==> src/rtl/reg_input_window_pkg.sv <==
// Shared constants and helpers for the reg_input_window line buffer.
//   PIX_W_DEF / PIXELS_DEF / DEPTH_DEF / PAD_TOP_DEF : default geometry
//   line_width() : packed width of one line (pixels * bits per pixel)
//   slot_lsb()   : LSB position of a window slot inside the packed DATA_OUT bus
package reg_input_window_pkg;

  localparam int unsigned PIX_W_DEF   = 8;
  localparam int unsigned PIXELS_DEF  = 9;
  localparam int unsigned DEPTH_DEF   = 4;
  localparam int unsigned PAD_TOP_DEF = 1;

  function automatic int unsigned line_width(input int unsigned pix_w,
                                             input int unsigned pixels);
    return pix_w * pixels;
  endfunction

  // Slot 0 (oldest line) sits at the LSBs of the window bus.
  function automatic int unsigned slot_lsb(input int unsigned slot,
                                           input int unsigned line_w);
    return slot * line_w;
  endfunction

endpackage

==> src/rtl/reg_line_slot.sv <==
// One line register of the window: LINE_W-bit enable register.
//   clk_i   : clock, rising edge
//   rst_ni  : asynchronous reset, active low (clears contents)
//   clear_i : synchronous clear, wins over en_i
//   en_i    : load d_i on this edge
//   d_i     : line to load
//   q_o     : stored line
module reg_line_slot
  import reg_input_window_pkg::*;
#(
  parameter int unsigned LINE_W = line_width(PIX_W_DEF, PIXELS_DEF)
) (
  input  logic              clk_i,
  input  logic              rst_ni,
  input  logic              clear_i,
  input  logic              en_i,
  input  logic [LINE_W-1:0] d_i,
  output logic [LINE_W-1:0] q_o
);

  logic [LINE_W-1:0] data_q;

  always_ff @(posedge clk_i or negedge rst_ni) begin
    if (!rst_ni) begin
      data_q <= '0;
    end else if (clear_i) begin
      data_q <= '0;
    end else if (en_i) begin
      data_q <= d_i;
    end
  end

  assign q_o = data_q;

endmodule

==> src/rtl/reg_input_window.sv <==
// Sliding vertical window of the last DEPTH input lines for the interpolator.
//   CLK, RST_ASYNC_N : clock (rising edge), async active-low reset
//   CLEAR            : synchronous flush, overrides all traffic
//   IN_VALID/IN_READY/IN_FIRST/DATA_IN : line input handshake; IN_FIRST marks
//                      the first line of a frame (replicated PAD_TOP extra times)
//   OUT_VALID/OUT_READY/DATA_OUT       : window output; slot 0 (oldest) at LSBs
//   LINE_COUNT       : valid lines currently held, 0..DEPTH
module reg_input_window
  import reg_input_window_pkg::*;
#(
  parameter  int unsigned PIX_W   = PIX_W_DEF,
  parameter  int unsigned PIXELS  = PIXELS_DEF,
  parameter  int unsigned DEPTH   = DEPTH_DEF,
  parameter  int unsigned PAD_TOP = PAD_TOP_DEF,
  localparam int unsigned LINE_W  = line_width(PIX_W, PIXELS),
  localparam int unsigned CNT_W   = $clog2(DEPTH + 1)
) (
  input  logic                    CLK,
  input  logic                    RST_ASYNC_N,
  input  logic                    CLEAR,
  input  logic                    IN_VALID,
  output logic                    IN_READY,
  input  logic                    IN_FIRST,
  input  logic [LINE_W-1:0]       DATA_IN,
  output logic                    OUT_VALID,
  input  logic                    OUT_READY,
  output logic [DEPTH*LINE_W-1:0] DATA_OUT,
  output logic [CNT_W-1:0]        LINE_COUNT
);

  if (DEPTH < 2 || DEPTH > 16) begin : g_bad_depth
    $error("reg_input_window: DEPTH must be in 2..16");
  end
  if (PAD_TOP > DEPTH - 1) begin : g_bad_pad
    $error("reg_input_window: PAD_TOP must be in 0..DEPTH-1");
  end

  localparam logic [CNT_W-1:0] CNT_FULL  = CNT_W'(DEPTH);
  localparam logic [CNT_W-1:0] CNT_FIRST = CNT_W'(PAD_TOP + 1);

  logic [CNT_W-1:0]  cnt_q, cnt_d;
  logic              out_valid_q, out_valid_d;
  logic              acc_in, acc_out, load_first, shift;
  logic [LINE_W-1:0] slot_q [DEPTH];
  logic [LINE_W-1:0] slot_d [DEPTH];
  logic [DEPTH-1:0]  slot_en;

  assign IN_READY = !out_valid_q || OUT_READY;

  // CLEAR masks both handshakes so a same-cycle transfer is dropped.
  assign acc_in     = IN_VALID && IN_READY && !CLEAR;
  assign acc_out    = out_valid_q && OUT_READY && !CLEAR;
  assign load_first = acc_in && IN_FIRST;
  assign shift      = acc_in && !IN_FIRST;

  // Simultaneous accept and consume: shift in, drop oldest, count stays full.
  always_comb begin
    cnt_d = cnt_q;
    if (CLEAR) begin
      cnt_d = '0;
    end else if (load_first) begin
      cnt_d = CNT_FIRST;
    end else if (acc_in && !acc_out) begin
      cnt_d = cnt_q + CNT_W'(1);
    end else if (acc_out && !acc_in) begin
      cnt_d = cnt_q - CNT_W'(1);
    end
    out_valid_d = (cnt_d == CNT_FULL);
  end

  always_ff @(posedge CLK or negedge RST_ASYNC_N) begin
    if (!RST_ASYNC_N) begin
      cnt_q       <= '0;
      out_valid_q <= 1'b0;
    end else begin
      cnt_q       <= cnt_d;
      out_valid_q <= out_valid_d;
    end
  end

  assign OUT_VALID  = out_valid_q;
  assign LINE_COUNT = cnt_q;

  for (genvar i = 0; i < DEPTH; i++) begin : g_slot
    // Top PAD_TOP+1 slots receive the first-of-frame line; lower ones keep stale data.
    localparam logic IS_PAD = (i >= int'(DEPTH - 1 - PAD_TOP));

    if (i == DEPTH - 1) begin : g_top
      assign slot_d[i] = DATA_IN;
    end else begin : g_mid
      assign slot_d[i] = load_first ? DATA_IN : slot_q[i+1];
    end

    assign slot_en[i] = shift || (load_first && IS_PAD);

    reg_line_slot #(
      .LINE_W (LINE_W)
    ) u_slot (
      .clk_i   (CLK),
      .rst_ni  (RST_ASYNC_N),
      .clear_i (CLEAR),
      .en_i    (slot_en[i]),
      .d_i     (slot_d[i]),
      .q_o     (slot_q[i])
    );

    assign DATA_OUT[slot_lsb(i, LINE_W) +: LINE_W] = slot_q[i];
  end

endmodule

==> config.mk <==
export PLATFORM = asap7
export DESIGN_NAME = reg_input_window
export DESIGN_NICKNAME = d
export VERILOG_FILES = /design/src/rtl/reg_input_window_pkg.sv /design/src/rtl/reg_line_slot.sv /design/src/rtl/reg_input_window.sv
export SDC_FILE = /design/constraint.sdc
export NUM_CORES = 1
export LEC_CHECK = 0
export ABC_AREA = 0
export BUFFER_PORTS_ARGS = -buffer_cell BUFx4_ASAP7_75t_R
export CAP_MARGIN = 0
export CORE_MARGIN = 1.2
export CORE_UTILIZATION = 52
export CORNER = WC
export DETAILED_ROUTE_END_ITERATION = 12
export HOLD_SLACK_MARGIN = 2.0
export PLACE_DENSITY = 0.9
export SYNTH_ARGS = -nofsm -noshare
export SYNTH_HDL_FRONTEND = slang
export SYNTH_SLANG_ARGS = --single-unit
==> constraint.sdc <==
# times in ps, capacitances in fF
create_clock -name CLK -period 1130 [get_ports CLK]
set_input_delay 113 -clock CLK [delete_from_list [all_inputs] [get_ports CLK]]
set_output_delay 113 -clock CLK [all_outputs]
set_load 0.5 [all_outputs]
==> results.py <==
metrics = {
    "status": {
        "status": "completed",
    },
    "detailed_routing": {
        "avgRoutedWirePerCell_um": 2.342,
        "dr.pass1.iters": 4,
        "num_vias": 14970,
        "drc_errors": 0,
        "drt-total-wl_um": 4880,
        "routed-wl-m4_um": 727,
        "ant_nets": 0,
        "m3WireLength_um": 2422,
        "m2_length_um": 1427,
        "via_per_inst": 7.182,
        "drtIter0Drc": 534,
    },
    "finish": {
        "drive_gt1_frac": 0.2739,
        "final_nets": 2006,
        "diodes": 0,
        "areaGrowthSynthToFinish_pct": 26.08,
    },
    "setup_path": {
        "crit_path_start_kind": "register",
        "cp_slowest_cell": "NAND2x2",
        "crit_arrival_ps": 846,
        "cp-end-kind": "register",
        "r2r-start": "OUT_VALID",
        "reg2reg_depth": 6,
        "path_class": "register to register",
        "slowest_delay_ps": 119,
        "path_max_fanout": 72,
        "cp-startpoint": "OUT_VALID",
        "crit_chain": "OA21x2 > AND2x4 > NAND2x2 > AND2x4 > BUFx2 > AO21x2",
        "critPathMostFrequentCell": "AND2x4",
        "crit_required_ps": 1237,
    },
    "floorplan": {
        "die-area_um2": 480.7,
        "start_util": 0.5320,
        "die_h_um": 21.93,
        "rows": 71,
        "core_area_um2": 372.7,
        "die_w_um": 21.93,
        "io_pins": 371,
    },
    "sta": {
        "worst_slew_pin_slew_ps": 282.4,
        "rsz0062_at_grt": "false",
        "tns_ps": 0,
        "relSlewSlack": 0.1176,
        "finalMaxSlewViolations": 0,
        "clock.fmax_mhz": 1353,
        "hold_violations": 0,
        "finalCritPeriodShare": 0.6542,
        "clock-skew-final_ps": 8.744,
        "min_period_ps": 739.2,
        "setup_viol": 0,
    },
    "clock_tree": {
        "cts_resized": 0,
        "clock_path_buffers": 3,
        "cts_sinks": 292,
        "post-cts-setup-buffers": 0,
        "clockRootBuffer": "BUFx4",
        "cts_made_buffers": 36,
        "clk_pin_slew_ps": 22,
        "cts_max_level": 2,
        "clk_latency_ps": 139,
        "cts_tree": "built",
    },
    "synth": {
        "synth_adder_area_share": 0,
        "ys_top_cells_by_area": "DFFASRHQNx1 56%, AND3x1 9.6%, AO21x1 7.1%, INVx1 6.6%, BUFx2 6.0%",
        "synth_comb_area_leader": "compound AO/OA/AOI/OAI gates",
        "yosys_warnings": 1,
        "synth_area_um2": 198.2,
        "synth_xor_xnor_area_share": 0.001618,
        "synth_area_per_cell_um2": 0.1443,
        "synth-seq-cells": 292,
        "synth_compound_area_frac": 0.1995,
        "synth_cell_types": 25,
        "synth_common_cells": "297 x INVx1, 292 x DFFASRHQNx1, 217 x AND3x1",
        "synth_most_common_cell": "INVx1",
        "netlist_instances": 1374,
        "async_flop_share": 1.000,
        "synth-simple-area-share": 0.1030,
        "synth-seq-area-share": 0.5584,
        "yosysTopAreaCell": "DFFASRHQNx1",
        "synthFlopType": "DFFASRHQNx1",
        "yosysTopAreaCellShare": 0.5584,
    },
    "pwr": {
        "p_leak_nw": 3061,
        "ir_drop_uv": 705.1,
        "powerDensity_nw_per_um2": 1733,
        "power_mw": 0.4332,
    },
    "global_route": {
        "grt_first_pass_wirelength_um": 7442,
        "grt_pass1_vias": 13470,
        "track_usage": 0.1195,
        "grt_max_degree": 95,
        "grt.overflow.total": 0,
    },
    "place": {
        "port_buffers": 370,
        "place_congestion": 0.5762,
        "hpwl_um": 3447,
    },
    "run": {
        "drv_cap": 0,
    },
    "hold_path": {
        "holdCritStartpoint": "DATA_IN[69]",
        "hold_path_class": "primary input to register",
        "whs_path_depth": 2,
    },
}
worst paths after layout:
| check | to | slack [ps] |
|---|---|---|
| worst max-delay path | g_slot[0].u_slot.q_o[60] | 391 |
| worst min-delay path | g_slot[3].u_slot.q_o[69] | 16 |
| worst max register to register | g_slot[0].u_slot.q_o[60] | 391 |
| worst min register to register | g_slot[0].u_slot.q_o[7] | 103 |
| max in group asynchronous | g_slot[0].u_slot.q_o[14] | 765 |
| min in group asynchronous | g_slot[3].u_slot.q_o[56] | 31 |
sequential cells by signal, indices dropped and copies added, names as in the netlist:
signal	flops
g_slot.u_slot.q_o	288
LINE_COUNT	3
OUT_VALID	1
layer usage:
layer,part of all wire,GRT usage
M3,0.50,0.2419
M4,0.15,0.04450
M6,0,0
M2,0.29,0.2552
M7,0,0
M5,0.062,0.04756
layout by cell type, fill, tap and decap left out, types with 2 or more instances in the layout:
cell           n
BUFx2         33
AO21x2        61
BUFx8         37
OAI22x1       72
BUFx3          3
OR3x1          2
BUFx5          7
DFFASRHQNx1  292
AO21x1       160
AND3x1       217
INVx4          3
OR2x2          2
INVx1        295
BUFx6f         2
TIEHIx1      292
AO32x1        72
AND4x1         3
AND2x4         2
XNOR2x2        2
NAND2x1        2
BUFx4        374
cell families (layout without fill, tap and decap cells):
logic type      count (synthesis)  after routing
compound gates                369            369
buf+inv                       479            756
xor+xnor                        2              2
flops                         292            292
other cells                     1            292
simple gates                  231            231
power by group:
part / switching, mW / internal, mW / total (mW) / leakage (nW)
Clock: 0.0792 / 0.101 / 0.180 / 144
Combinational: 0.0450 / 0.0374 / 0.0848 / 2360
Sequential: 0.00669 / 0.161 / 0.168 / 559
Total: 0.131 / 0.299 / 0.433 / 3060
metrics by stage:
stage / std cells / hold slack [ps] / setup slack, ps / area (um^2) / util
floorplan: 1665 / 84.75 / 716.7 / 211.0 / -
global placement: 2012 / 102.1 / 391.2 / 240.6 / 0.6457
detailed placement: 2012 / 102.9 / 388.3 / 240.6 / 0.6457
CTS: 2066 / 7.201 / 421.8 / 248.6 / 0.6672
global route: 2084 / 2.002 / 360.3 / 249.9 / 0.6707
finish: 2084 / 16.14 / 390.8 / 249.9 / 0.6707
cell type report:
cell class	count	area, um^2
fillers	1703	122.7
multi-input cells	602	60.32
inverters	297	13.08
repair buffers	407	41.09
tie cells	292	12.77
clock inverters	1	0.08748
well taps	142	4.141
flip-flops and latches	292	110.7
clock buffers	51	7.771
worst max-delay path: cells and delay by family, from the launching register on:
family,cells,cell delay (ps)
simple gates,3,317
flops,1,115
buf+inv,1,111
compound gates,2,104
timing repair:
action,4_1_cts,5_1_grt
hold buffers,2,18
hold endpoints to repair,93,21
setup endpoints to repair,0,0
No activity file was read; power rests on OpenSTA's default activity.
